==> src/rtl/pipeline_stall_ctrl.sv <==
// Stall/flush sequencer for the 5-stage pipeline: memory wait > taken branch > load-use.
// Define PIPELINE_PERF_CNT_EN to build the stall_cycles / flush_count performance counters.
module pipeline_stall_ctrl #(
   parameter int MEM_TIMEOUT = 16
) (
   input  logic        clk,
   input  logic        rst,
   input  logic        load_use_hazard,
   input  logic        branch_taken,
   input  logic        mem_req,
   input  logic        mem_ready,
   input  logic        err_clr,
   input  logic        perf_clr,
   output logic        pc_write,
   output logic        if_id_write,
   output logic        if_id_flush,
   output logic        id_ex_write,
   output logic        id_ex_flush,
   output logic        ex_mem_write,
   output logic        mem_wb_flush,
   output logic        mem_err,
   output logic [31:0] stall_cycles,
   output logic [31:0] flush_count
);

   localparam int      CW       = (MEM_TIMEOUT > 0) ? $clog2(MEM_TIMEOUT + 1) : 1;
   localparam bit      TO_EN    = (MEM_TIMEOUT != 0);
   localparam int      LAST_INT = (MEM_TIMEOUT > 0) ? MEM_TIMEOUT - 1 : 0;
   localparam logic [CW-1:0] CNT_LAST = CW'(LAST_INT);

   typedef enum logic {
      RUN      = 1'b0,
      MEM_WAIT = 1'b1
   } state_e;

   state_e        state_q, state_d;
   logic [CW-1:0] wait_cnt_q, wait_cnt_d;
   logic          mem_err_q, mem_err_d;
   logic          timeout;
   logic          freeze;

   assign timeout = TO_EN && (state_q == MEM_WAIT) && (wait_cnt_q == CNT_LAST);

   always_comb begin
      freeze = 1'b0;
      case (state_q)
         RUN:      freeze = mem_req && !mem_ready;
         MEM_WAIT: freeze = !mem_ready && !timeout;
         default:  freeze = 1'b0;
      endcase
   end

   always_ff @(posedge clk) begin
      if (rst) begin
         state_q    <= RUN;
         wait_cnt_q <= '0;
         mem_err_q  <= 1'b0;
      end else begin
         state_q    <= state_d;
         wait_cnt_q <= wait_cnt_d;
         mem_err_q  <= mem_err_d;
      end
   end

   always_comb begin
      state_d    = state_q;
      wait_cnt_d = wait_cnt_q;
      mem_err_d  = mem_err_q;
      case (state_q)
         RUN: begin
            if (mem_req && !mem_ready) begin
               state_d    = MEM_WAIT;
               wait_cnt_d = '0;
            end
         end
         MEM_WAIT: begin
            if (freeze) begin
               wait_cnt_d = wait_cnt_q + CW'(1);
            end else begin
               state_d    = RUN;
               wait_cnt_d = '0;
            end
         end
         default: begin
            state_d    = RUN;
            wait_cnt_d = '0;
         end
      endcase
      if (err_clr) mem_err_d = 1'b0;
      // A timeout in the same cycle as err_clr must not be lost.
      if (timeout && !mem_ready) mem_err_d = 1'b1;
   end

   always_comb begin
      pc_write     = 1'b1;
      if_id_write  = 1'b1;
      if_id_flush  = 1'b0;
      id_ex_write  = 1'b1;
      id_ex_flush  = 1'b0;
      ex_mem_write = 1'b1;
      mem_wb_flush = 1'b0;
      if (freeze) begin
         pc_write     = 1'b0;
         if_id_write  = 1'b0;
         id_ex_write  = 1'b0;
         ex_mem_write = 1'b0;
         mem_wb_flush = 1'b1;
      end else if (branch_taken) begin
         if_id_flush = 1'b1;
         id_ex_flush = 1'b1;
      end else if (load_use_hazard) begin
         pc_write    = 1'b0;
         if_id_write = 1'b0;
         id_ex_flush = 1'b1;
      end
   end

   assign mem_err = mem_err_q;

`ifdef PIPELINE_PERF_CNT_EN
   logic [31:0] stall_q, stall_d;
   logic [31:0] flush_q, flush_d;

   always_ff @(posedge clk) begin
      if (rst) begin
         stall_q <= '0;
         flush_q <= '0;
      end else begin
         stall_q <= stall_d;
         flush_q <= flush_d;
      end
   end

   always_comb begin
      stall_d = stall_q;
      flush_d = flush_q;
      if (perf_clr) begin
         stall_d = '0;
         flush_d = '0;
      end else begin
         if (!pc_write && (stall_q != '1))
            stall_d = stall_q + 32'd1;
         if (!freeze && branch_taken && (flush_q != '1))
            flush_d = flush_q + 32'd1;
      end
   end

   assign stall_cycles = stall_q;
   assign flush_count  = flush_q;
`else
   logic unused_perf;
   assign unused_perf  = perf_clr;
   assign stall_cycles = '0;
   assign flush_count  = '0;
`endif

endmodule

==> config.mk <==
export PLATFORM = ihp-sg13g2
export DESIGN_NAME = pipeline_stall_ctrl
export DESIGN_NICKNAME = d
export VERILOG_FILES = /design/src/rtl/pipeline_stall_ctrl.sv
export SDC_FILE = /design/constraint.sdc
export NUM_CORES = 1
export LEC_CHECK = 0
export ABC_AREA = 0
export CAP_MARGIN = 20
export CORE_AREA = 18 18 81 84
export CTS_CLUSTER_DIAMETER = 30
export DETAILED_ROUTE_END_ITERATION = 10
export DIE_AREA = 0 0 99 102
export DONT_BUFFER_PORTS = 1
export PLACE_DENSITY = 0.54
export SLEW_MARGIN = 20
export SYNTH_ARGS = -nofsm -noshare
export SYNTH_HDL_FRONTEND = slang
export SYNTH_SLANG_ARGS = --single-unit
==> constraint.sdc <==
create_clock -name clk -period 2 [get_ports clk]
set_clock_uncertainty 0.1 [all_clocks]
set_input_delay 0.2 -clock clk [delete_from_list [all_inputs] [get_ports clk]]
set_output_delay 0.2 -clock clk [all_outputs]
set_load 0.005 [all_outputs]
==> ihp-sg13g2_excerpts/config.mk <==
# Excerpt of ihp-sg13g2/config.mk
# The design's config.mk overrides what is set with ?=.
export DONT_USE_CELLS += \
sg13g2_lgcp_1 \
sg13g2_sighold \
sg13g2_slgcp_1 \
sg13g2_dfrbp_2
export CORE_MARGIN ?= 17.5
export PLACE_DENSITY ?= 0.65
export MIN_ROUTING_LAYER    ?= Metal2
export MAX_ROUTING_LAYER    ?= Metal5
==> ihp-sg13g2_excerpts/tech.lef <==
# Excerpt of ihp-sg13g2/lef/sg13g2_tech.lef
LAYER Metal2
  TYPE ROUTING ;
  DIRECTION VERTICAL ;
  PITCH 0.48 ;
  WIDTH 0.20 ;
END Metal2
LAYER Metal3
  TYPE ROUTING ;
  DIRECTION HORIZONTAL ;
  PITCH 0.42 ;
  WIDTH 0.20 ;
END Metal3
LAYER Metal4
  TYPE ROUTING ;
  DIRECTION VERTICAL ;
  PITCH 0.48 ;
  WIDTH 0.20 ;
END Metal4
LAYER Metal5
  TYPE ROUTING ;
  DIRECTION HORIZONTAL ;
  PITCH 0.42 ;
  WIDTH 0.20 ;
END Metal5
# Excerpt of ihp-sg13g2/lef/sg13g2_stdcell.lef
SITE CoreSite
  CLASS CORE ;
  SIZE 0.48 BY 3.78 ;
END CoreSite
==> ihp-sg13g2_excerpts/setRC.tcl <==
# Excerpt of ihp-sg13g2/setRC.tcl
# Resistance in kohm and capacitance in pF, per um of wire. Final timing uses extracted values instead.
set_layer_rc -layer Metal2 -resistance 2.53519E-03 -capacitance 1.69121E-04
set_layer_rc -layer Metal3 -resistance 1.54329E-03 -capacitance 1.82832E-04
set_layer_rc -layer Metal4 -resistance 6.31424E-04 -capacitance 1.66454E-04
set_layer_rc -layer Metal5 -resistance 6.84051E-04 -capacitance 8.57431E-05
set_wire_rc -signal -resistance 2.07259E-03 -capacitance 1.73072E-04
set_wire_rc -clock -resistance 2.48603E-03 -capacitance 1.44812E-04
==> ihp-sg13g2_excerpts/cells.lib <==
/* Excerpt of the cell library that the flow read, with its values unchanged. It holds, for a
   selection of cell families, the type with the most instances after synthesis (run 1). It also
   covers part of the worst setup path after synthesis (run 1). Delay tables are given for some arcs
   of that path, cut to the rows and columns near its slews and loads. Where several tables fit an
   arc's edges, the slowest sets its delay; tables that set no delay on this path are left out. The
   other tables are samples, cut to their first index points. Everything else is left out. */
/* ihp-sg13g2/lib/sg13g2_stdcell_typ_1p20V_25C.lib */
library (sg13g2_stdcell_typ_1p20V_25C) {
  delay_model : table_lookup;
  capacitive_load_unit (1,pf);
  leakage_power_unit : "1pW";
  time_unit : "1ns";
  voltage_unit : "1V";
  nom_temperature : 25;
  nom_voltage : 1.2;
  operating_conditions (sg13g2_stdcell_typ_1p20V_25C) {
    process : 1;
    temperature : 25;
    voltage : 1.2;
  }
  power_lut_template (POWER_7x7ds1) {
    variable_1 : input_transition_time;
    variable_2 : total_output_net_capacitance;
  }
  lu_table_template (TIMING_DELAY_7x7ds1) {
    variable_1 : input_net_transition;
    variable_2 : total_output_net_capacitance;
  }
  power_lut_template (passive_POWER_7x1ds1) {
    variable_1 : input_transition_time;
  }
  cell (sg13g2_a21oi_1) {
    area : 9.072;
    cell_leakage_power : 114.477;
    pin (Y) {
      direction : "output";
      function : "!((A1*A2)+B1)";
    }
    pin (A1) {
      direction : "input";
      capacitance : 0.00301392;
    }
    pin (A2) {
      direction : "input";
      capacitance : 0.00304949;
    }
    pin (B1) {
      direction : "input";
      capacitance : 0.00287829;
    }
  }
  cell (sg13g2_a22oi_1) {
    area : 10.8486;
    pin (Y) {
      direction : "output";
      function : "!((A1*A2)+(B1*B2))";
      timing () {
        related_pin : "B1";
        timing_sense : negative_unate;
        timing_type : combinational;
        when : "(A1 * !A2)";
        cell_rise (TIMING_DELAY_7x7ds1) {
          index_1 ("0.0186, 0.0966, 0.174");
          index_2 ("0.001, 0.0234, 0.039");
          values ( \
            "0.0570122, 0.189285, 0.279486", \
            "0.0875936, 0.225227, 0.315707", \
            "0.108453, 0.259634, 0.350844" \
          );
        }
      }
    }
    pin (A1) {
      direction : "input";
      capacitance : 0.00310361;
    }
    pin (A2) {
      direction : "input";
      capacitance : 0.00309569;
    }
    pin (B1) {
      direction : "input";
      capacitance : 0.00303787;
    }
    pin (B2) {
      direction : "input";
      capacitance : 0.00301539;
    }
  }
  cell (sg13g2_buf_1) {
    area : 7.2576;
    cell_leakage_power : 110.317;
    pin (X) {
      direction : "output";
      function : "A";
      internal_power () {
        related_pin : "A";
        rise_power (POWER_7x7ds1) {
          index_1 ("0.0186, 0.0966");
          index_2 ("0.001, 0.0234");
          values ( \
            "0.00571442, 0.00612442", \
            "0.00544305, 0.00577911" \
          );
        }
      }
    }
    pin (A) {
      direction : "input";
      capacitance : 0.00226339;
    }
  }
  cell (sg13g2_dfrbpq_1) {
    area : 48.9888;
    cell_leakage_power : 510.516;
    pin (Q) {
      direction : "output";
      function : "IQ";
      timing () {
        related_pin : "CLK";
        timing_sense : non_unate;
        timing_type : rising_edge;
        cell_rise (TIMING_DELAY_7x7ds1) {
          index_1 ("0.0186, 0.0966");
          index_2 ("0.001, 0.0234");
          values ( \
            "0.156312, 0.221556", \
            "0.193883, 0.259702" \
          );
        }
      }
    }
    pin (CLK) {
      direction : "input";
      capacitance : 0.00276968;
      internal_power () {
        rise_power (passive_POWER_7x1ds1) {
          index_1 ("0.0186, 0.0966, 0.174");
          values ( \
            "0.0110468, 0.0106605, 0.0106869" \
          );
        }
      }
    }
    pin (D) {
      direction : "input";
      capacitance : 0.00141962;
    }
    pin (RESET_B) {
      direction : "input";
      capacitance : 0.00508666;
    }
    ff (IQ,IQN) {
      clear : "RESET_B'";
      clocked_on : "CLK";
      next_state : "D";
    }
  }
  cell (sg13g2_inv_1) {
    area : 5.4432;
    cell_leakage_power : 63.0032;
    pin (Y) {
      direction : "output";
      function : "!(A)";
    }
    pin (A) {
      direction : "input";
      capacitance : 0.00286745;
    }
  }
  cell (sg13g2_nand3_1) {
    area : 9.072;
    cell_leakage_power : 87.1848;
    pin (Y) {
      direction : "output";
      function : "!(A*B*C)";
      timing () {
        related_pin : "A";
        timing_sense : negative_unate;
        timing_type : combinational;
        cell_fall (TIMING_DELAY_7x7ds1) {
          index_1 ("0.0186, 0.0966");
          index_2 ("0.001, 0.0234");
          values ( \
            "0.0439296, 0.180243", \
            "0.0694206, 0.217081" \
          );
        }
      }
    }
    pin (A) {
      direction : "input";
      capacitance : 0.00287977;
    }
    pin (B) {
      direction : "input";
      capacitance : 0.00300949;
    }
    pin (C) {
      direction : "input";
      capacitance : 0.00297917;
    }
  }
  cell (sg13g2_or3_2) {
    area : 14.5152;
    pin (X) {
      direction : "output";
      function : "(A+B+C)";
      timing () {
        related_pin : "B";
        timing_sense : positive_unate;
        timing_type : combinational;
        cell_fall (TIMING_DELAY_7x7ds1) {
          index_1 ("0.0186, 0.0966, 0.174");
          index_2 ("0.001, 0.0468");
          values ( \
            "0.162252, 0.253196", \
            "0.19095, 0.282222", \
            "0.214567, 0.306466" \
          );
        }
      }
    }
    pin (A) {
      direction : "input";
      capacitance : 0.00258569;
    }
    pin (B) {
      direction : "input";
      capacitance : 0.00252154;
    }
    pin (C) {
      direction : "input";
      capacitance : 0.00239671;
    }
  }
}
Yosys cells after proc, flatten, opt, wreduce, memory -nomap -nowiden

Cells that the tools add are included.

Logic and storage cells: 32
Output and inout port bits: 72
Register bits: 7

Reduce and logical (&&, ||, !) cells: 7
Equality and inequality tests: 2
Mux-type cells: 18
$add $sub $neg: 1
Bitwise logic cells: 1

Operators by type and width:

| operator            | count |
|---|---|
| $mux 1              | 13 |
| $mux 5              | 2 |
| $pmux 5 s2          | 1 |
| $add 5x1->5 const B | 1 |
| $eq 5x4->1 const B  | 1 |
| $logic_and 1x1->1   | 4 |
| $pmux 1 s2          | 2 |
| $logic_not 1->1     | 2 |
| $ne 2x2->1 const B  | 1 |
| $reduce_bool 2->1   | 1 |
| $not 1->1           | 1 |

Depth between registers and ports, before layout

Gate-level depths: netlist (run 1).

Depth in word-level cells: 7
Mapped depth: 4
Gate-level depth less buffers: 3

Worst setup path after synthesis (run 1)

OpenSTA, ideal clock, no wires.

Path kind: register to output
From: register wait_cnt_q[0]
To: output port pc_write
Data arrival time: 744 ps
Path buffers: 1
Slack: 956 ps
Required time: 1,700 ps
Stages on the path, launching flop included: 5
Path through: dfrbpq_1 -> nand3_1 -> or3_2 -> a22oi_1 -> buf_1

Word-level cells in the longest chain between the ends: 6

RTL lines:

| what                     | line | RTL |
|---|---|---|
| start: declaration       | 37   | `logic [CW-1:0] wait_cnt_q, wait_cnt_d;` |
| start signal: assignment | 60   | `wait_cnt_q <= wait_cnt_d;` |
| $eq 5x4->1               | 42   | `assign timeout = TO_EN && (state_q == MEM_WAIT) && (wait_cnt_q == CNT_LAST);` |
| $logic_and 1x1->1        | 42   |  |
| $logic_not 1->1          | 48   | `MEM_WAIT: freeze = !mem_ready && !timeout;` |
| $logic_and 1x1->1        | 48   |  |
| $pmux 1 s2               | 46   | `case (state_q)` |
| $mux 1                   | --   |  |
| end: declaration         | 14   | `output logic pc_write,` |

Every way passes these cells.

Worst setup path in the final report (run 1)

From: register wait_cnt_q[1]
To: output port pc_write

Same word-level chain as after synthesis.

The excerpt's cells in the synthesized netlist (run 1)

Cells by type:

| library cell     | count | area (sq um) |
|---|---|---|
| buf_1            | 66    | 479.0 |
| dfrbpq_1         | 7     | 342.9 |
| nand3_1          | 6     | 54.4 |
| inv_1            | 6     | 32.7 |
| a21oi_1          | 5     | 45.4 |
| a22oi_1          | 3     | 32.5 |
| or3_2            | 1     | 14.5 |
| other types (14) | 23    | 223.2 |
| total            | 117   | 1,224.6 |

Cell delays on the worst setup path before layout (run 1)

OpenSTA, ideal clock, no wires.

Path kind: register to output
Launch clock arrival: 0.0000 ns

Arcs:

| library cell | timing arc | transitions | input transition (ns) | fanout | output load (pF) | arc delay (ns) |
|---|---|---|---|---|---|---|
| dfrbpq_1     | CLK->Q     | rise->rise  | 0.0000                | 6      | 0.0200           | 0.2024 |
| nand3_1      | A->Y       | rise->fall  | 0.0899                | 3      | 0.0075           | 0.1100 |
| or3_2        | B->X       | fall->fall  | 0.0955                | 6      | 0.0167           | 0.2218 |
| a22oi_1      | B1->Y      | fall->rise  | 0.0625                | 2      | 0.0073           | 0.1122 |
| buf_1        | A->X       | rise->rise  | 0.1060                | 1      | 0.0050           | 0.0974 |

Data arrival time: 0.7438 ns
Required time: 1.7000 ns
Slack: 0.9562 ns

==> results of run 1 <==
==> stage by stage <==
| stage | std cells | total power (µW) |
|---|---|---|
| final | 126 | 291 |
| after global routing | 126 | 307 |
| after CTS | 125 | 285 |
| after detailed placement | 120 | 220 |
| after global placement | 120 | 220 |
| after floorplan | 186 | 242 |
==> metal layers <==
| layer | track usage (%) | vias up | routed length, µm |
|---|---|---|---|
| Metal5 | 0 | - | 0 |
| Metal1 | - | 257 | - |
| Metal2 | 8.89 | 204 | 1470 |
| Metal3 | 5.83 | 9 | 1270 |
| Metal4 | 0 | 0 | 36 |
==> Yosys cell counts <==
cell type  instances
a21oi_1            5
a22oi_1            3
and2_1             1
and3_1             1
buf_1             66
dfrbpq_1           7
inv_1              6
nand2_1            5
nand2b_1           3
nand3_1            6
nand3b_1           2
nand4_1            2
nor2_1             1
nor2b_1            1
nor2b_2            1
nor3_1             1
o21ai_1            1
or3_2              1
tiehi              1
tielo              1
xor2_1             2
==> registers in the layout, indices dropped and copies added, names as in the netlist <==
| name | cells |
|---|---|
| state_q | 1 |
| wait_cnt_q | 5 |
| mem_err | 1 |
==> area by class of cell <==
type / instances / share of cell area (%)
Tie cell: 71 / 39.3
Multi-Input combinational cell: 36 / 27.1
Sequential cell: 7 / 26.1
Timing Repair Buffer: 2 / 2.49
Inverter: 6 / 2.49
Clock buffer: 3 / 2.07
Clock inverter: 1 / 0.415
==> cell families (layout without fill, tap and decap cells) <==
family	count (synthesis)	in the layout	share of synthesized area, %
compound gates	9	9	7.10
xor+xnor	2	2	2.37
buf+inv	72	12	41.8
flops	7	7	28.0
other cells	2	71	1.19
simple gates	25	25	19.6
==> where the power goes <==
part | switching, µW | internal (µW) | total, µW
Sequential | 0.937 | 190 | 191
Combinational | 28.5 | 7.02 | 35.5
Clock | 32.9 | 31.1 | 64.1
Total | 62.3 | 229 | 291
==> what timing repair did <==
| item | CTS | global route |
|---|---|---|
| setup buffers | 0 | 0 |
| hold endpoints to repair | 3 | 1 |
| hold buffers | 1 | 1 |
==> worst paths after layout <==
path	slack [ns]	endpoint
hold reg to reg	0.21	wait_cnt_q[4]
setup / recovery	0.76	pc_write
hold / removal	0.08	mem_err
setup reg to reg	1.06	state_q
==> critical path, delay by kind of cell, from the launching register on <==
kind,cells,cell delay [ns]
AO/OA/AOI/OAI,1,0.16
flip-flops,1,0.24
AND/OR/NAND/NOR,2,0.39
==> metrics.csv, run 1 <==
stage,metric,value,unit
setup_path,worstSetupStartpointType,register,
sta,drv_fanout,0,
setup_path,reg2reg_depth,3,
place,gp_congestion,0.563,
sta,rsz0062_at_grt,no,
yosys,ys_seq_area_share,28.0,%
layout,filler_cell_count,265,
setup_path,crit_start,wait_cnt_q[1],
layout,final-seq-area,343,µm²
sta,setup-tns-final,0,ns
yosys,synthCells,117,
yosys,synth.avg_cell_area,10.5,µm²
floorplan,fp.dieArea,0.0101,mm²
worst_hold_path,hold_path_class,in2reg,
worst_hold_path,hold_start,err_clr,
routing,drc,0,
routing,vias,470,
global_route,grt_max_degree,8,
cts,cts_tree,done,
power,power_density,222,mW/mm²
sta,finalCritPeriodShare,62.2,%
floorplan,core-area,0.00401,mm²
routing,wl,2.77,mm
global_route,grt_pass1_wl,3.69,mm
layout,multi_input_area,356,µm²
layout,antenna_cells,0,
worst_hold_path,whs_path_depth,2,
cts,cts_root_buf,buf_2,
yosys,synth_seq_cells,7,
setup_path,crit_chain,nand3_1 -> or3_2 -> a22oi_1,
yosys,synth_top_area_share,39.1,%
layout,layout.cells.most_common_list,"tielo, inv_1, dfrbpq_1, tiehi, nand3_1",
cts,htree_levels,1,
setup_path,critPathSlowestCell,dfrbpq_1,
yosys,yosysTopAreaCell,buf_1,
place,place_ws,0.918,ns
floorplan,start_util,30.5,%
global_route,gr-total-overflow,0,
layout,drive_above_1_share,3.97,%
place,dpl-instance-area,0.00125,mm²
power,power.leakage,0.171,µW
cts,cts_buffers,3,
layout,final_common_cell,tielo,
layout,final_area,0.00131,mm²
sta,min_period,1.24,ns
status,status,"complete, no violations",
sta,drv_slew,0,
setup_path,cp.required,1.70,ns
cts,clock_path_buffers,2,
routing,first_iter_violations,30,
setup_path,endpoint_kind,output pin,
global_route,grt_pass1_vias,467,
global_route,grtUsageTotal,3.61,%
setup_path,max_stage_delay,0.24,ns
sta,slew_headroom,90.9,%
floorplan,std_cell_rows,17,
layout,layout.nets,135,
routing,vias_per_cell,3.73,
setup_path,arrival,0.94,ns
routing,drtAntennaViolNets,0,
sta,setup_viol,0,
setup_path,path_class,reg2out,
sta,layout_setup_ws,0.756,ns
yosys,synth.area.top_cells,"buf_1, dfrbpq_1, nand3_1, a21oi_1, nand2_1",
layout,utilization,32.7,%
place,post-dp-hpwl,2.45,mm
global_route,antenna_found_initial,0,
sta,finalHoldViolations,0,
floorplan,dieHeight,102,µm
yosys,synth_area,0.00122,mm²
routing,routedWlPerCell,22.0,µm
layout,area_growth,7.11,%
sta,worst_pin_slew,0.227,ns
place,io_buffers,0,
cts,clk_pin_slew,0.05,ns
floorplan,n_tap_cell,0,
sta,hold_ws,0.0816,ns
yosys,synthDistinctLibCells,21,
floorplan,boundaryPins,80,
sta,max_freq,0.804,GHz
cts,cts_resized,0,
setup_path,r2r_start,wait_cnt_q[1],
power,vdd.ir_drop.worst,1710,µV
run,cap_violations,0,
cts,cts_num_sinks,7,
routing,firstDrtPassIters,4,
yosys,synth-warning-count,1,
cts,insertion_delay,0.15,ns
floorplan,die_w,99,µm
setup_path,cp_max_fo,6,
No activity file was read; power rests on OpenSTA's default activity.
==> run 2: changes to the inputs <==
- PLACE_DENSITY: 0.54 -> 0.56
- clock period: 2 -> 1 ns (I/O delays scaled with it)
==> metrics.csv, run 2 (synthesis gave the netlist of run 1 again) <==
stage,metric,value,unit,change
status,status,"complete, no violations",,
setup_path,worstSetupStartpointType,register,,
place,place_ws,0.0826,ns,-0.836 ns
cts,htree_levels,1,,unchanged
routing,firstDrtPassIters,4,,unchanged
sta,setup-tns-final,0,ns,unchanged
routing,vias,473,,+0.64%
setup_path,cp.required,0.80,ns,-0.90 ns
floorplan,core-area,0.00401,mm²,unchanged
power,vdd.ir_drop.worst,1290,µV,-25%
sta,setup_viol,0,,unchanged
sta,finalCritPeriodShare,99.8,%,
setup_path,arrival,0.80,ns,-0.14 ns
routing,wl_metal4,92,µm,+160%
sta,rsz0062_at_grt,yes,,
power,power_density,425,mW/mm²,+92%
floorplan,dieHeight,102,µm,unchanged
sta,slew_headroom,93.2,%,+2.3 points
cts,cts_buffers,3,,unchanged
layout,layout.nets,142,,+5.2%
global_route,metal2_usage,10.8,%,+1.9 points
sta,layout_setup_ws,0.00179,ns,-0.754 ns
power,power,585,µW,+100%
routing,vias_per_cell,3.56,,-4.7%
cts,clock_path_buffers,2,,unchanged
power,power.leakage,0.164,µW,-4.2%
global_route,antenna_found_initial,0,,unchanged
routing,drc,0,,unchanged
floorplan,n_tap_cell,0,,unchanged
routing,drtAntennaViolNets,0,,unchanged
sta,drv_slew,0,,unchanged
global_route,grtUsageTotal,4.04,%,+0.43 points
setup_path,max_stage_delay,0.22,ns,-0.02 ns
global_route,metal3_usage,5.46,%,-0.37 points
floorplan,fp.dieArea,0.0101,mm²,unchanged
routing,routed-wl-metal3,1.18,mm,-6.9%
cts,cts_root_buf,buf_2,,
global_route,grt_pass1_vias,487,,+4.3%
setup_path,path_class,reg2out,,
global_route,gr-total-overflow,0,,unchanged
routing,first_iter_violations,20,,-33%
setup_path,crit_chain,nand3_1 -> or3_2 -> a22oi_1,,
routing,routedWlPerCell,22.7,µm,+3.0%
global_route,use_metal4,0.517,%,+0.52 points
sta,finalHoldViolations,0,,unchanged
sta,min_period,0.998,ns,
sta,drv_fanout,0,,unchanged
layout,area_growth,12.4,%,
layout,utilization,34.3,%,+1.6 points
place,io_buffers,0,,unchanged
setup_path,endpoint_kind,output pin,,
cts,cts_num_sinks,7,,unchanged
cts,cts_tree,done,,
layout,largest_reg_flops,5,,unchanged
global_route,grt_max_degree,8,,unchanged
layout,antenna_cells,0,,unchanged
floorplan,boundaryPins,80,,unchanged
run,cap_violations,0,,unchanged
floorplan,start_util,30.5,%,unchanged
cts,clk_pin_slew,0.04,ns,about the same
sta,max_freq,1.00,GHz,
layout,regMostFlops,wait_cnt_q,,
place,gp_congestion,0.543,,-3.6%
cts,insertion_delay,0.15,ns,about the same
floorplan,die_w,99,µm,unchanged
floorplan,std_cell_rows,17,,unchanged
layout,drive_above_1_share,4.51,%,+0.54 points
worst_hold_path,hold_path_class,in2reg,,
setup_path,cp_max_fo,6,,unchanged
place,post-dp-hpwl,2.60,mm,+6.3%
sta,worst_pin_slew,0.170,ns,-0.0576 ns
routing,wl,3.02,mm,+8.7%
global_route,grt.busiest_layer,Metal2,,
layout,layout.cells.most_common_list,"tielo, inv_1, dfrbpq_1, tiehi",,
layout,final_common_cell,tielo,,
global_route,grt_pass1_wl,4.11,mm,+11%
routing,wl_metal2,1.74,mm,+19%
setup_path,critPathSlowestCell,or3_2,,
==> run 2: cell count changes in the layout (fill, tap and decap cells not counted) <==
cell           before  now
a21oi_2             0    1
buf_1               0    6
dlygate4sd3_1       2    3
a21oi_1             5    4
==> run 2: cell type report <==
cell class              instances  area [µm²]
repair buffers                  9        92.5
multi-input cells              36         361
clock buffers                   3        27.2
tie cells                      71         515
fillers                       280        2630
inverters                       6        32.7
clock inverters                 1        5.44
flip-flops and latches          7         343
==> run 2: metrics by stage <==
step                      std cells  instance area (µm²)  hold WS, ns
after floorplan                 186                 1730       0.0527
after global placement          124                 1280       0.0591
after detailed placement        124                 1280       0.0590
after CTS                       131                 1350       0.0299
after global routing            133                 1380       0.0354
final                           133                 1380       0.0348
==> run 2: repair_timing <==
action | 4_1_cts | 5_1_grt
hold endpoints to repair | 5 | 1
hold buffers | 2 | 1
endpoints found under the setup margin | 7 | 8
pin swaps | 2 | 3
resized for setup | 0 | 1
setup buffers | 1 | 2
==> run 2: path summary, 6_finish.rpt <==
path	from	endpoint	slack [ns]	cells past startpoint
hold / removal	mem_ready	wait_cnt_q[1]	0.03	3
hold reg to reg	wait_cnt_q[4]	wait_cnt_q[4]	0.21	2
setup reg to reg	wait_cnt_q[0]	wait_cnt_q[4]	0.07	5
setup / recovery	wait_cnt_q[1]	if_id_write	0.002	3
==> run 2: critical path: cells and delay by family (launching register included) <==
family	cells	cell delay, ns
flip-flops	1	0.19
AND/OR/NAND/NOR	2	0.32
AO/OA/AOI/OAI	1	0.14
==> run 2: per-layer routing <==
metal / up-vias / part of all wire [%]
Metal4: 0 / 3.1
Metal1: 271 / -
Metal2: 187 / 58
Metal5: - / 0
Metal3: 15 / 39
==> run 2: report_power, final <==
part / total [µW] / internal, µW / switching [µW]
Combinational: 78.1 / 17.5 / 60.6
Clock: 125 / 62.1 / 62.5
Sequential: 382 / 381 / 1.14
Total: 585 / 461 / 124
==> run 3: changes to the inputs <==
- BUFFER_PORTS_ARGS: unset -> -buffer_cell sg13g2_buf_4
- DONT_BUFFER_PORTS: 1 -> unset
- PLACE_DENSITY: 0.56 -> 0.78
- clock period: 1 -> 1.2 ns (I/O delays scaled with it)
==> metrics.csv, run 3 (synthesis gave the netlist of run 1 again) <==
stage,metric,value,unit,change
status,status,"complete, no violations",,
cts,hold_buffers,0,,-2
setup_path,path_class,reg2out,,
sta,slew_headroom,90.5,%,-2.7 points
setup_path,crit_chain,nand3_1 -> or3_2 -> a22oi_1 -> buf_4,,
setup_path,worstSetupStartpointType,register,,
setup_path,critical_path.top_delay_family,simple AND/OR/NAND/NOR gates,,
sta,worst_pin_slew,0.239,ns,+0.0689 ns
global_route,gr-total-overflow,0,,unchanged
setup_path,critPathSlowestCell,or3_2,,
worst_hold_path,hold_start,rst,,
power,seqPwrFrac,62.1,%,-3.2 points
layout,largest_reg_flops,5,,unchanged
setup_path,critical_path.endpoint,if_id_write,,
setup_path,cp.buffers_inverters,1,,+1
power,pwr-share-clk,20.9,%,-0.4 points
setup_path,cp.required,0.98,ns,+0.18 ns
routing,vias_per_cell,3.60,,+1.3%
floorplan,fp.dieArea,0.0101,mm²,unchanged
cts,cts_tree,done,,
cts,clk_pin_slew,0.05,ns,about the same
floorplan,boundaryPins,80,,unchanged
routing,vias,526,,+11%
routing,first_iter_violations,81,,+310%
floorplan,die_w,99,µm,unchanged
cts,clock_path_buffers,2,,unchanged
power,power_density,332,mW/mm²,-22%
place,dp.cells,135,,+8.9%
setup_path,reg2reg_slack,0.30,ns,+0.23 ns
power,power.leakage,0.153,µW,-7.1%
sta,rsz0062_at_grt,yes,,
setup_path,r2r_start,state_q,,
sta,finalCritPeriodShare,99.2,%,
layout,layout.nets,155,,+9.2%
routing,wl,2.99,mm,-0.83%
floorplan,n_tap_cell,0,,unchanged
layout,stdcell_count,146,,+9.8%
power,p_int,402,µW,-13%
power,combPwrFrac,16.9,%,+3.6 points
layout,layout.cells.most_common_list,"tielo, buf_4, buf_1",,
place,gp_congestion,0.531,,-2.1%
layout,drive_above_1_share,14.4,%,+9.9 points
power,swShare,21.6,%,+0.36 points
cts,insertion_delay,0.15,ns,about the same
routing,drtAntennaViolNets,0,,unchanged
sta,min_period,1.19,ns,
routing,firstDrtPassIters,4,,unchanged
worst_hold_path,hold_path_class,in2reg,,
cts,cts_buffers,3,,unchanged
layout,area_growth,26.1,%,
run,cap_violations,0,,unchanged
sta,setup_viol,0,,unchanged
setup_path,path_depth,4,,+1
global_route,grtUsageTotal,3.82,%,-0.22 points
setup_path,cp_max_fo,6,,unchanged
place,post-dp-hpwl,2.59,mm,-0.62%
cts,htree_levels,1,,unchanged
floorplan,core-area,0.00401,mm²,unchanged
power,vdd.ir_drop.worst,1720,µV,+33%
place,io_buffers,14,,+14
global_route,antenna_found_initial,0,,unchanged
power,switchingPower,111,µW,-11%
floorplan,dieHeight,102,µm,unchanged
setup_path,arrival,0.97,ns,+0.17 ns
sta,max_freq,0.840,GHz,
layout,multi_input_area,356,µm²,-1.5%
setup_path,endpoint_kind,output pin,,
sta,drv_fanout,0,,unchanged
place,dpl-instance-area,0.00146,mm²,+14%
sta,hold_ws,0.0143,ns,-0.0205 ns
routing,routedWlPerCell,20.5,µm,-9.7%
layout,final_area,0.00154,mm²,+12%
layout,antenna_cells,0,,unchanged
cts,cts_num_sinks,7,,unchanged
layout,utilization,38.5,%,+4.2 points
routing,drc,0,,unchanged
layout,regMostFlops,wait_cnt_q,,
global_route,grt_pass1_wl,4.02,mm,-2.1%
sta,finalHoldViolations,0,,unchanged
layout,final-seq-area,347,µm²,+1.1%
layout,final_common_cell,tielo,,
sta,drv_slew,0,,unchanged
global_route,grt_max_degree,8,,unchanged
setup_path,crit_start,wait_cnt_q[1],,
setup_path,reg2reg_depth,3,,-2
floorplan,std_cell_rows,17,,unchanged
cts,cts_root_buf,buf_2,,
floorplan,start_util,30.5,%,unchanged
global_route,grt_pass1_vias,500,,+2.7%
setup_path,max_stage_delay,0.24,ns,+0.02 ns
layout,filler_cell_count,282,,+0.71%
setup_path,r2r-end,state_q,,
sta,setup-tns-final,0,ns,unchanged
-- run 3: cell count changes in the layout (fill, tap and decap cells not counted), sizes merged --
cell         before  now
buf               9   25
dlygate4sd3       3    0
-- run 3: per-stage QoR --
step	worst slack [ns]	total power, µW
after detailed placement	0.121	399
after global placement	0.120	398
after CTS	0.0218	508
after global routing	-0.0544	546
final	0.00927	513
after floorplan	0.236	403
-- run 3: worst min-delay path by stage --
stage	endpoint	slack (ns)	cells after the start
after floorplan	mem_err	0.07	1
after global placement	mem_err	0.18	2
after detailed placement	mem_err	0.18	2
after CTS	wait_cnt_q[0]	0.009	2
after global routing	mem_err	0.009	2
final	mem_err	0.01	2
-- run 3: power by group through the flow --
stage,clock [µW],combinational (µW),sequential (µW)
2_1_floorplan,0,80.3,323
3_3_place_gp,0,75.2,323
3_5_place_dp,0,75.7,323
4_1_cts,114,76.1,318
5_1_grt,128,100,318
6_report,107,86.7,318
-- run 3: area by class of cell --
type                    instances  share of cell area, %
inverters                       6                   2.12
clock inverters                 1                  0.353
repair buffers                 22                   16.9
multi-input cells              36                   23.0
tie cells                      71                   33.4
flip-flops and latches          7                   22.4
clock buffers                   3                   1.76
-- run 3: timing repair --
action,CTS,global route
pin swaps,2,2
gates resized for setup,2,0
gates cloned,0,0
setup buffers,3,4
endpoints found under the setup margin,3,7
-- run 3: metal layers --
metal   global-route usage, %  part of all wire [%]  wire (µm)
Metal4                      0                   2.0         61
Metal3                   5.61                    43       1280
Metal5                      0                     0          0
Metal2                   10.1                    55       1650
